<file path="config.mk">
export PLATFORM = asap7
export DESIGN_NAME = ob
export DESIGN_NICKNAME = d
export VERILOG_FILES = /design/src/rtl/ob.sv
export SDC_FILE = /design/constraint.sdc
export NUM_CORES = 1
export LEC_CHECK = 0
export ABC_CLOCK_PERIOD_IN_PS = 376
export BUFFER_PORTS_ARGS = -buffer_cell BUFx4_ASAP7_75t_R
export CAP_MARGIN = 20
export CORE_MARGIN = 1
export CORE_UTILIZATION = 40
export CORNER = TC
export CTS_CLUSTER_DIAMETER = 8
export DETAILED_ROUTE_END_ITERATION = 8
export SYNTH_ARGS = -nofsm -noshare
export SYNTH_HDL_FRONTEND = slang
export SYNTH_SLANG_ARGS = --single-unit
</file>
<file path="constraint.sdc">
# times in ps, capacitances in fF
create_clock -name clk -period 376 [get_ports clk]
set_input_delay 18.8 -clock clk [delete_from_list [all_inputs] [get_ports clk]]
set_output_delay 18.8 -clock clk [all_outputs]
set_load 2 [all_outputs]
</file>
<file path="src/rtl/ob.sv">
// rtl/ob.sv - crossbar output-port buffer: FWFT packet FIFO with delivery and drop counters
//
// Ports:
//   clk    rising-edge clock
//   rst    asynchronous active-low reset
//   i      incoming packet; bit PKTW set means a packet is present
//   full   no free entry (combinational from registered occupancy)
//   o      head-of-queue packet, zero while the queue is empty
//   ov     o holds a valid packet
//   ordy   downstream accepts o this cycle
//   cnt    occupancy, 0..DEPTH
//   txcnt  packets delivered downstream, modulo 256
//   drop   packets discarded on overflow, saturating at 255
module ob #(
    parameter int PKTW  = 15,
    parameter int DEPTH = 4
) (
    input  logic                       clk,
    input  logic                       rst,
    input  logic [PKTW:0]              i,
    output logic                       full,
    output logic [PKTW:0]              o,
    output logic                       ov,
    input  logic                       ordy,
    output logic [$clog2(DEPTH):0]     cnt,
    output logic [7:0]                 txcnt,
    output logic [7:0]                 drop
);

    localparam int AW = $clog2(DEPTH);
    localparam logic [AW:0] CNT_FULL = (AW+1)'(DEPTH);
    localparam logic [AW:0] CNT_ONE  = (AW+1)'(1);

    logic [PKTW:0]   mem [DEPTH];
    logic [AW-1:0]   wp;
    logic [AW-1:0]   rp;
    logic            push;
    logic            pop;
    logic            overflow;

    assign ov       = (cnt != '0);
    assign full     = (cnt == CNT_FULL);
    assign pop      = ov & ordy;
    // A full queue still accepts a packet when the head leaves in the same cycle.
    assign push     = i[PKTW] & (~full | pop);
    assign overflow = i[PKTW] & full & ~pop;
    assign o        = ov ? mem[rp] : '0;

    // Storage is never cleared; o is masked while the queue is empty so stale
    // entries cannot leak out after reset.
    always_ff @(posedge clk) begin
        if (rst && push) begin
            mem[wp] <= i;
        end
    end

    always_ff @(posedge clk or negedge rst) begin
        if (!rst) begin
            wp    <= '0;
            rp    <= '0;
            cnt   <= '0;
            txcnt <= '0;
            drop  <= '0;
        end else begin
            // Pointer widths match log2(DEPTH), so natural wrap gives modulo DEPTH.
            if (push) begin
                wp <= wp + 1'b1;
            end
            if (pop) begin
                rp    <= rp + 1'b1;
                txcnt <= txcnt + 8'd1;
            end
            if (push && !pop) begin
                cnt <= cnt + CNT_ONE;
            end else if (pop && !push) begin
                cnt <= cnt - CNT_ONE;
            end
            if (overflow && drop != 8'hFF) begin
                drop <= drop + 8'd1;
            end
        end
    end

endmodule

</file>
==> results of run 1 <==
## worst max path at each step
stage | to | slack [ps] | depth (start not counted)
CTS | o[11] | 9 | 4
detailed placement | mem[3][7]$_DFFE_PP_ | 71 | 3
global placement | mem[3][7]$_DFFE_PP_ | 80 | 3
global route | o[6] | 25 | 5
finish | o[12] | 33 | 5
floorplan | txcnt[5]$_DFFE_PN0P_ | 128 | 5
## layer usage
metal	part of all wire	up-vias	GRT usage
M3	0.47	240	0.146
M5	0.030	0	0.0256
M7	0	-	0
M1	-	1805	-
M2	0.42	2472	0.168
M6	0	0	0
M4	0.077	43	0.0220
## cell usage in the layout (no fill, tap or decap), drive strengths merged, types with 23 or more instances in the layout
cell type / count
BUF: 107
INV: 78
DFFHQN: 64
AO21: 47
NAND2: 38
OA21: 37
AND4: 33
OA211: 32
DFFASRHQN: 23
TIEHI: 23
## sequential cells by signal, indices dropped and copies added (netlist names)
register / count
cnt: 3
drop: 8
mem: 64
rp: 2
txcnt: 8
wp: 2
## critical path, delay by kind of cell (launching register included)
family / cells / cell delay (ps)
AND/OR/NAND/NOR: 1 / 17
AO/OA/AOI/OAI: 2 / 66
buffers and inverters: 2 / 91
flip-flops: 1 / 63
## power groups by stage
stage          combinational, mW  sequential [mW]  clock [mW]
6_report                   0.757            0.592       0.169
5_1_grt                    0.797            0.600       0.180
4_1_cts                    0.762            0.592       0.171
3_5_place_dp               0.753            0.605           0
3_3_place_gp               0.750            0.603           0
2_1_floorplan              0.600            0.581           0
## synth_stat cells (6+ instances only)
master | instances | share of area
OR3x1 | 12 | 0.017
INVx1 | 71 | 0.049
NOR2x1 | 21 | 0.029
OA21x2 | 37 | 0.060
OA211x2 | 32 | 0.059
NAND2x1 | 37 | 0.051
AOI21x1 | 6 | 0.011
DFFHQNx1 | 64 | 0.30
OR4x1 | 20 | 0.032
AND4x1 | 33 | 0.053
AND2x2 | 6 | 0.0083
BUFx2 | 26 | 0.030
DFFASRHQNx1 | 23 | 0.14
AO21x1 | 47 | 0.065
XNOR2x2 | 9 | 0.023
## layout make-up
cell class	instances	area, sq um	share of cell area
clock inverters	5	0.510	0.00689
clock buffers	11	1.20	0.0161
inverters	73	3.24	0.0437
flip-flops and latches	87	27.4	0.370
repair buffers	96	8.72	0.118
well taps	92	2.68	0.0362
tie cells	23	1.01	0.0136
multi-input cells	287	29.4	0.396
## cell families after synthesis
group | Yosys count
xor gates and xnor gates | 13
AOI/OAI and AO/OA | 127
DFF | 87
other | 1
buffers and inverters | 109
and+or+nand+nor | 147
## stage by stage
step                       util  hold slack (ps)  instances
after floorplan               -            -2.36        506
after global placement    0.450             32.6        625
after detailed placement  0.450             32.4        625
after CTS                 0.476             5.09        674
after global routing      0.476             4.71        674
final                     0.476             5.38        674
## repair_timing
item | CTS | global route
hold buffers | 33 | 0
endpoints found under the hold margin | 69 | 0
resized for setup | 0 | 1
setup buffers | 0 | 0
setup endpoints to repair | 0 | 13
==> flow_summary.toml, run 1 <==
[sta]
postLayoutSetupSlackWorst_ps = 32.6
finalSetupViolCount = 0
final_hold_viol_count = 0
time_the_final_worst_path_needs_with_i_o_delays_and_setup_ps = 343
rsz0062_at_grt = "false"
tightestPinTransition_ps = 157
final_max_slew_viol_count = 0
achievable-frequency_mhz = 2910
final.setup_skew_ps = 5.21
slew-limit-headroom = 0.509
final.period_utilization = 0.913
fin_tns_setup_ps = 0

[critical_path]
worst_setup_path_start_kind = "flip-flop"
crit_path_top_delay_cell = "BUFx3"
crit_path_max_fanout = 48
timing.critical_path.cells = "BUFx3 -> NAND2x1 -> OA211x2 -> OA21x2 -> BUFx4"
reg2reg_to = "mem[3][7]$_DFFE_PP_"
crit_path_end_kind = "output pin"
rr_worst_depth = 3
worst_setup_path_startpoint = "rp[0]$_DFFE_PN0P_"
regToRegSetupSlack_ps = 70
worstPathRequired_ps = 357
startpoint_of_the_worst_slack_reg_to_reg_timing_path = "wp[0]$_DFFE_PN0P_"
arrival_ps = 325
path_class = "flip-flop to output pin"
max_stage_delay_ps = 65

[power_and_ir_drop]
share_clk_of_total_power = 0.111
powerDensity_nw_per_um2 = 20500
sequentialPowerShare = 0.390
report.power.total_mw = 1.52
p_switching_uw = 543
p_leak_nw = 57.6
ir_worst_vdd_v = 0.00430
netSwitchingFraction = 0.358
internal-power_uw = 974
power.combinational.fraction = 0.499

[routing]
route.final.wire_length_mm = 1.24
dr_total_vias = 4560
detail_route.wl_per_cell_um = 1.85
ant_nets = 0
m3WireLength_um = 587
remaining_drc_errors = 0
m4RoutedLength_um = 96
drtIter0Drc = 115
first_pass_iters = 4
route.detailed.vias_per_inst = 6.77
drt-m2-wl_um = 522

[clocking]
cts.sink_count = 87
cts-htree-levels = 3
root_buffer = "BUFx4"
cts_tree = "done"
cts-root-to-sink-buffers = 2
cts-buffers-inserted = 9
clkTransAtPathRegs_ps = 27
clock_latency_ps = 67

[synth]
ys_ff_latch = 87
synthFlopType = "DFFHQNx1"
syn-cell-area_sq_um = 63.0
synth-seq-area-share = 0.434
synth-compound-area-share = 0.210
yosys.cell_types.count = 35
postSynthCellCount = 484
post_synth_xor_area_fraction = 0.0338
syn_avg_cell_area_sq_um = 0.130
combinational_family_with_the_most_area_after_synthesis = "simple AND/OR/NAND/NOR gates"
synth_simple_gate_area_frac = 0.222
ys_async_sr_fraction = 0.264
post_synth_fa_ha_maj_area_fraction = 0
synth.yosys.warnings = 1

[die]
die_area_sq_um = 212
die_height_um = 14.6
design.core.area_sq_um = 156
die-width_um = 14.6
io-pin-count = 56
rows = 46
start_util = 0.405

[cells_and_area]
layout-drive-gt1-share = 0.364
num-nets-final = 596
diodes = 0
stdcell_area_sq_um = 74.1
fillers = 839
flow.area_growth_from_synthesis_pct = 17.5

[global_route]
grt_pass1_wl_mm = 2.02
grt_util_all_layers = 0.0743
grt_max_degree = 49
global_route.overflow_total = 0
grt_pass1_vias = 4355

[place]
finalWeightedCongestion = 0.523
dp_worst_setup_slack_ps = 71.1
placed_area_sq_um = 70.0
numPortBuffers = 55
detailedPlacementHpwl_um = 810

[status]
status = "finished, final reports clean"

[run]
cap_violations = 0

[min_path]
hold_path.class = "input pin to asynchronous set/reset pin"
No activity file was read; power rests on OpenSTA's default activity.
==> inputs of run 2 (changes only) <==
--- a/config.mk
+++ b/config.mk
@@ -5,7 +5,7 @@
 export SDC_FILE = /design/constraint.sdc
 export NUM_CORES = 1
 export LEC_CHECK = 0
-export ABC_CLOCK_PERIOD_IN_PS = 376
+export ABC_CLOCK_PERIOD_IN_PS = 330
 export BUFFER_PORTS_ARGS = -buffer_cell BUFx4_ASAP7_75t_R
 export CAP_MARGIN = 20
 export CORE_MARGIN = 1
==> constraint.sdc (replaced) <==
# times in ps, capacitances in fF
create_clock -name clk -period 330 [get_ports clk]
set_input_delay 16.5 -clock clk [delete_from_list [all_inputs] [get_ports clk]]
set_output_delay 16.5 -clock clk [all_outputs]
set_load 2 [all_outputs]
==> flow_summary.toml, run 2 (same netlist as run 1, synthesis figures left out) <==
[cells_and_area]
ff_latch_area_sq_um = 27.4
layout_common_cells = "INVx1 (71), BUFx4 (64), DFFHQNx1 (64), AO21x1 (47)"
finalNonFillerCells = 686
layout-drive-gt1-share = 0.375
diodes = 0
flow.area_growth_from_synthesis_pct = 19.3
largest_register_ffs = 64
reg_top3 = "mem x64, drop x8, txcnt x8"
max_flop_register = "mem"
multiInputGateArea_sq_um = 29.4
num-nets-final = 608
fillers = 815
final_common_cell = "INVx1"

[place]
dp_worst_setup_slack_ps = 46.5
place.detailed.instances = 634
numPortBuffers = 55
finalWeightedCongestion = 0.517
detailedPlacementHpwl_um = 832

[clocking]
cts-htree-levels = 3
cts.sink_count = 87
root_buffer = "BUFx4"
cts_tree = "done"
clkTransAtPathRegs_ps = 28
cts-buffers-inserted = 9
clock_latency_ps = 65
cts-root-to-sink-buffers = 2

[critical_path]
reg2reg_to = "mem[1][12]$_DFFE_PP_"
crit_path_top_delay_cell = "OA211x2"
path_depth = 4
worst_setup_path_start_kind = "flip-flop"
timing.critical_path.cells = "INVx1 -> OA211x2 -> OA21x2 -> BUFx4"
crit_path_max_fanout = 17
timing.critical_path.max_delay_family = "compound AO/OA/AOI/OAI gates"
startpoint_of_the_worst_slack_reg_to_reg_timing_path = "cnt[1]$_DFFE_PN0P_"
worstPathRequired_ps = 314
critical_path_buf_inv_count = 2
rr_worst_depth = 6
max_stage_delay_ps = 66
arrival_ps = 297
critical_path.endpoint = "o[15]"
regToRegSetupSlack_ps = 61
crit_path_end_kind = "output pin"
path_class = "flip-flop to output pin"
worst_setup_path_startpoint = "rp[1]$_DFFE_PN0P_"

[routing]
drtIter0Drc = 81
route.final.wire_length_mm = 1.27
dr_total_vias = 4606
detail_route.wl_per_cell_um = 1.85
first_pass_iters = 4
route.detailed.vias_per_inst = 6.71
remaining_drc_errors = 0
ant_nets = 0

[sta]
final_hold_viol_count = 0
time_the_final_worst_path_needs_with_i_o_delays_and_setup_ps = 313
final_max_slew_viol_count = 0
slew-limit-headroom = 0.639
final.period_utilization = 0.948
final.setup_skew_ps = 4.48
finalSetupViolCount = 0
hold_slack_ps = 3.20
postLayoutSetupSlackWorst_ps = 17.0
achievable-frequency_mhz = 3190
rsz0062_at_grt = "false"
tightestPinTransition_ps = 115
fin_tns_setup_ps = 0

[power_and_ir_drop]
sequentialPowerShare = 0.380
powerDensity_nw_per_um2 = 23200
power.combinational.fraction = 0.511
ir_worst_vdd_v = 0.00477
p_switching_uw = 616
netSwitchingFraction = 0.354
p_leak_nw = 59.4
internal-power_mw = 1.13
share_clk_of_total_power = 0.109

[global_route]
global_route.overflow_total = 0
grt_pass1_wl_mm = 2.05
grt_util_all_layers = 0.0759
grt_pass1_vias = 4336
grt_max_degree = 49

[die]
start_util = 0.405
io-pin-count = 56
die_height_um = 14.6
die-width_um = 14.6
rows = 46
design.core.area_sq_um = 156
die_area_sq_um = 212

[min_path]
hold_path.class = "input pin to asynchronous set/reset pin"

[run]
cap_violations = 0

[status]
status = "finished, final reports clean"
## run 2: changes by cell type in the layout (fill, tap and decap cells not counted), moves of 2 or more
cell,previous run,this run
INVx3,1,3
BUFx6f,0,2
BUFx3,8,17
BUFx4f,0,2
INVx6,2,0
## run 2: stage by stage
step | cell area [sq um] | total power [mW] | utilization
6_report | 75.2 | 1.74 | 0.483
5_1_grt | 75.2 | 1.81 | 0.483
4_1_cts | 75.2 | 1.75 | 0.483
3_5_place_dp | 70.9 | 1.56 | 0.455
3_3_place_gp | 70.9 | 1.55 | 0.455
2_1_floorplan | 64.0 | 1.34 | -
## run 2: worst min path at each step
stage               depth (start not counted)  start             endpoint  slack (ps)
floorplan                                   0    rst   cnt[0]$_DFFE_PN0P_          -5
global placement                            1    rst  drop[6]$_DFFE_PN0P_          22
detailed placement                          1    rst  drop[6]$_DFFE_PN0P_          22
CTS                                         4    rst    rp[1]$_DFFE_PN0P_           2
global route                                4   ordy   cnt[2]$_DFFE_PN0P_           2
finish                                      4    rst    wp[1]$_DFFE_PN0P_           3
## run 2: timing repair
item | in CTS | in global routing
hold buffers | 34 | 0
setup endpoints to repair | 16 | 0
hold endpoints to repair | 69 | 0
setup buffers | 2 | 0
gates resized for setup | 0 | 0
## run 2: worst reg2reg max path, delay by kind of cell (launching register included)
family | cells | stage delay, ps
buffers and inverters | 2 | 69
AO/OA/AOI/OAI | 2 | 67
flip-flops | 1 | 66
AND/OR/NAND/NOR | 2 | 55
## run 2: power by group through the flow
stage               Clock [mW]  Combinational, mW  Sequential (mW)
global placement             0              0.870            0.683
CTS                      0.193              0.897            0.663
finish                   0.191              0.890            0.662
global route             0.203              0.938            0.671
detailed placement           0              0.876            0.683
floorplan                    0              0.683            0.662
## run 2: cell type report
type / instances / area share
inverter: 73 / 0.0428
clock buffer: 12 / 0.0180
sequential: 87 / 0.364
tie: 23 / 0.0134
tap: 92 / 0.0357
multi-input combinational: 287 / 0.390
clock inverter: 4 / 0.00427
timing repair buffer: 108 / 0.131
## run 2: routing by layer
layer	GRT usage	part of all wire	wire length, um	vias up
M1	-	-	-	1830
M2	0.174	0.41	526	2506
M3	0.150	0.48	612	225
M4	0.0218	0.074	94	43
M5	0.0237	0.025	32	2
M6	0	0.0024	3	0
M7	0	0	0	-
==> inputs of run 3 (changes only) <==
--- a/config.mk
+++ b/config.mk
@@ -5,8 +5,7 @@
 export SDC_FILE = /design/constraint.sdc
 export NUM_CORES = 1
 export LEC_CHECK = 0
-export ABC_CLOCK_PERIOD_IN_PS = 330
-export BUFFER_PORTS_ARGS = -buffer_cell BUFx4_ASAP7_75t_R
+export BUFFER_PORTS_ARGS = -buffer_cell BUFx2_ASAP7_75t_R
 export CAP_MARGIN = 20
 export CORE_MARGIN = 1
 export CORE_UTILIZATION = 40
==> flow_summary.toml, run 3 (same netlist as run 1, synthesis figures left out) <==
[status]
status = "finished, final reports clean"

[sta]
final.period_utilization = 0.948
time_the_final_worst_path_needs_with_i_o_delays_and_setup_ps = 313
postLayoutSetupSlackWorst_ps = 17.3
finalSetupViolCount = 0
tightestPinTransition_ps = 120
final_max_slew_viol_count = 0
fin_tns_setup_ps = 0
rsz0062_at_grt = "false"
final.setup_skew_ps = 4.03
slew-limit-headroom = 0.625
final_hold_viol_count = 0
achievable-frequency_mhz = 3200

[place]
numPortBuffers = 55
detailedPlacementHpwl_um = 825
dp_worst_setup_slack_ps = 56.2
finalWeightedCongestion = 0.519

[cells_and_area]
flow.area_growth_from_synthesis_pct = 17.1
layout_common_cells = "BUFx2 (90), INVx1 (70), DFFHQNx1 (64), AO21x1 (47)"
fillers = 842
max_flop_register = "mem"
layout-drive-gt1-share = 0.374
largest_register_ffs = 64
diodes = 0
final_common_cell = "BUFx2"
reg_top3 = "mem x64, drop x8, txcnt x8"
num-nets-final = 605

[critical_path]
crit_path_max_fanout = 17
path_class = "flip-flop to output pin"
worstPathRequired_ps = 314
critical_path_buf_inv_count = 2
arrival_ps = 296
rr_worst_depth = 4
crit_path_end_kind = "output pin"
max_stage_delay_ps = 91
timing.critical_path.max_delay_family = "flip-flops"
reg2reg_to = "mem[3][7]$_DFFE_PP_"
crit_path_top_delay_cell = "DFFASRHQNx1"
regToRegSetupSlack_ps = 50
startpoint_of_the_worst_slack_reg_to_reg_timing_path = "wp[1]$_DFFE_PN0P_"
worst_setup_path_start_kind = "flip-flop"
timing.critical_path.cells = "AND3x2 -> INVx2 -> OA21x2 -> BUFx2"

[run]
cap_violations = 0

[min_path]
min-delay-start = "i[9]"
timing.hold.worst_path_depth = 4
hold_path.class = "input pin to flip-flop"
worst_hold_path.endpoint = "mem[2][9]$_DFFE_PP_"

[clocking]
clkTransAtPathRegs_ps = 28
clock_latency_ps = 65
cts-buffers-inserted = 9
cts.sink_count = 87
cts-htree-levels = 3
cts-root-to-sink-buffers = 2
root_buffer = "BUFx4"
cts_tree = "done"
post_cts.repair.setup_buffers = 0

[die]
die_height_um = 14.6
start_util = 0.405
design.core.area_sq_um = 156
die_area_sq_um = 212
rows = 46
die-width_um = 14.6
io-pin-count = 56

[global_route]
grt_pass1_wl_mm = 2.03
global_route.overflow_total = 0
grt_util_all_layers = 0.0745
grt_pass1_vias = 4364
grt_max_degree = 49

[power_and_ir_drop]
powerDensity_nw_per_um2 = 23300
p_leak_nw = 56.8
ir_worst_vdd_v = 0.00501

[routing]
ant_nets = 0
first_pass_iters = 3
dr_total_vias = 4645
drtIter0Drc = 95
detail_route.wl_per_cell_um = 1.84
route.final.wire_length_mm = 1.26
remaining_drc_errors = 0
route.detailed.vias_per_inst = 6.80
[run 3: changes by cell type in the layout (fill, tap and decap cells not counted), moves of 2 or more]
cell    change
BUFx3       -4
BUFx4f      -2
BUFx10      +2
BUFx2      +56
BUFx4      -55
[run 3: through the flow]
step	power (mW)	cell area (sq um)	cells	hold WS, ps	util
2_1_floorplan	1.34	64.0	506	-4.66	-
3_3_place_gp	1.49	69.1	632	21.2	0.444
3_5_place_dp	1.50	69.1	632	20.8	0.444
4_1_cts	1.73	73.8	683	2.97	0.475
5_1_grt	1.79	73.8	683	1.35	0.475
6_report	1.72	73.8	683	3.57	0.475
[run 3: final cells by class]
type | instances | area, sq um | area share
multi-input combinational | 287 | 29.4 | 0.398
sequential | 87 | 27.4 | 0.371
timing repair buffer | 105 | 7.99 | 0.108
inverter | 73 | 3.24 | 0.0438
tap | 92 | 2.68 | 0.0363
clock buffer | 13 | 1.97 | 0.0267
tie | 23 | 1.01 | 0.0136
clock inverter | 3 | 0.219 | 0.00296
[run 3: metal layers]
metal,routed length [um],track usage,share of wire,vias up
M1,-,-,-,1823
M2,519,0.170,0.41,2552
M3,596,0.146,0.47,224
M4,102,0.0218,0.081,46
M5,41,0.0253,0.033,0
M6,0,0,0,0
M7,0,0,0,-
[run 3: report_power, final]
group          switching, mW  internal (mW)  total, mW
Sequential             0.103          0.566      0.669
Combinational          0.399          0.422      0.821
Clock                  0.111          0.121      0.232
Total                  0.614           1.11       1.72
[run 3: worst max path at each step]
stage	slack [ps]	to	cells past startpoint	from
3_5_place_dp	56	mem[3][12]$_DFFE_PP_	4	wp[1]$_DFFE_PN0P_
2_1_floorplan	82	txcnt[5]$_DFFE_PN0P_	5	cnt[1]$_DFFE_PN0P_
4_1_cts	15	o[11]	4	cnt[0]$_DFFE_PN0P_
5_1_grt	6	o[7]	4	cnt[0]$_DFFE_PN0P_
3_3_place_gp	59	mem[3][13]$_DFFE_PP_	4	wp[1]$_DFFE_PN0P_
6_report	17	o[7]	4	cnt[0]$_DFFE_PN0P_
[run 3: worst register-to-register path, delay by kind of cell, from the launching register on]
family | cells | stage delay (ps)
AOI/OAI and AO/OA | 1 | 26
DFF | 1 | 99
buffers and inverters | 2 | 88
and+or+nand+nor | 1 | 55
[run 3: timing repair]
item / 4_1_cts / 5_1_grt
endpoints found under the setup margin: 16 / 0
gates resized for setup: 1 / 0
endpoints found under the hold margin: 69 / 0
hold buffers: 35 / 0
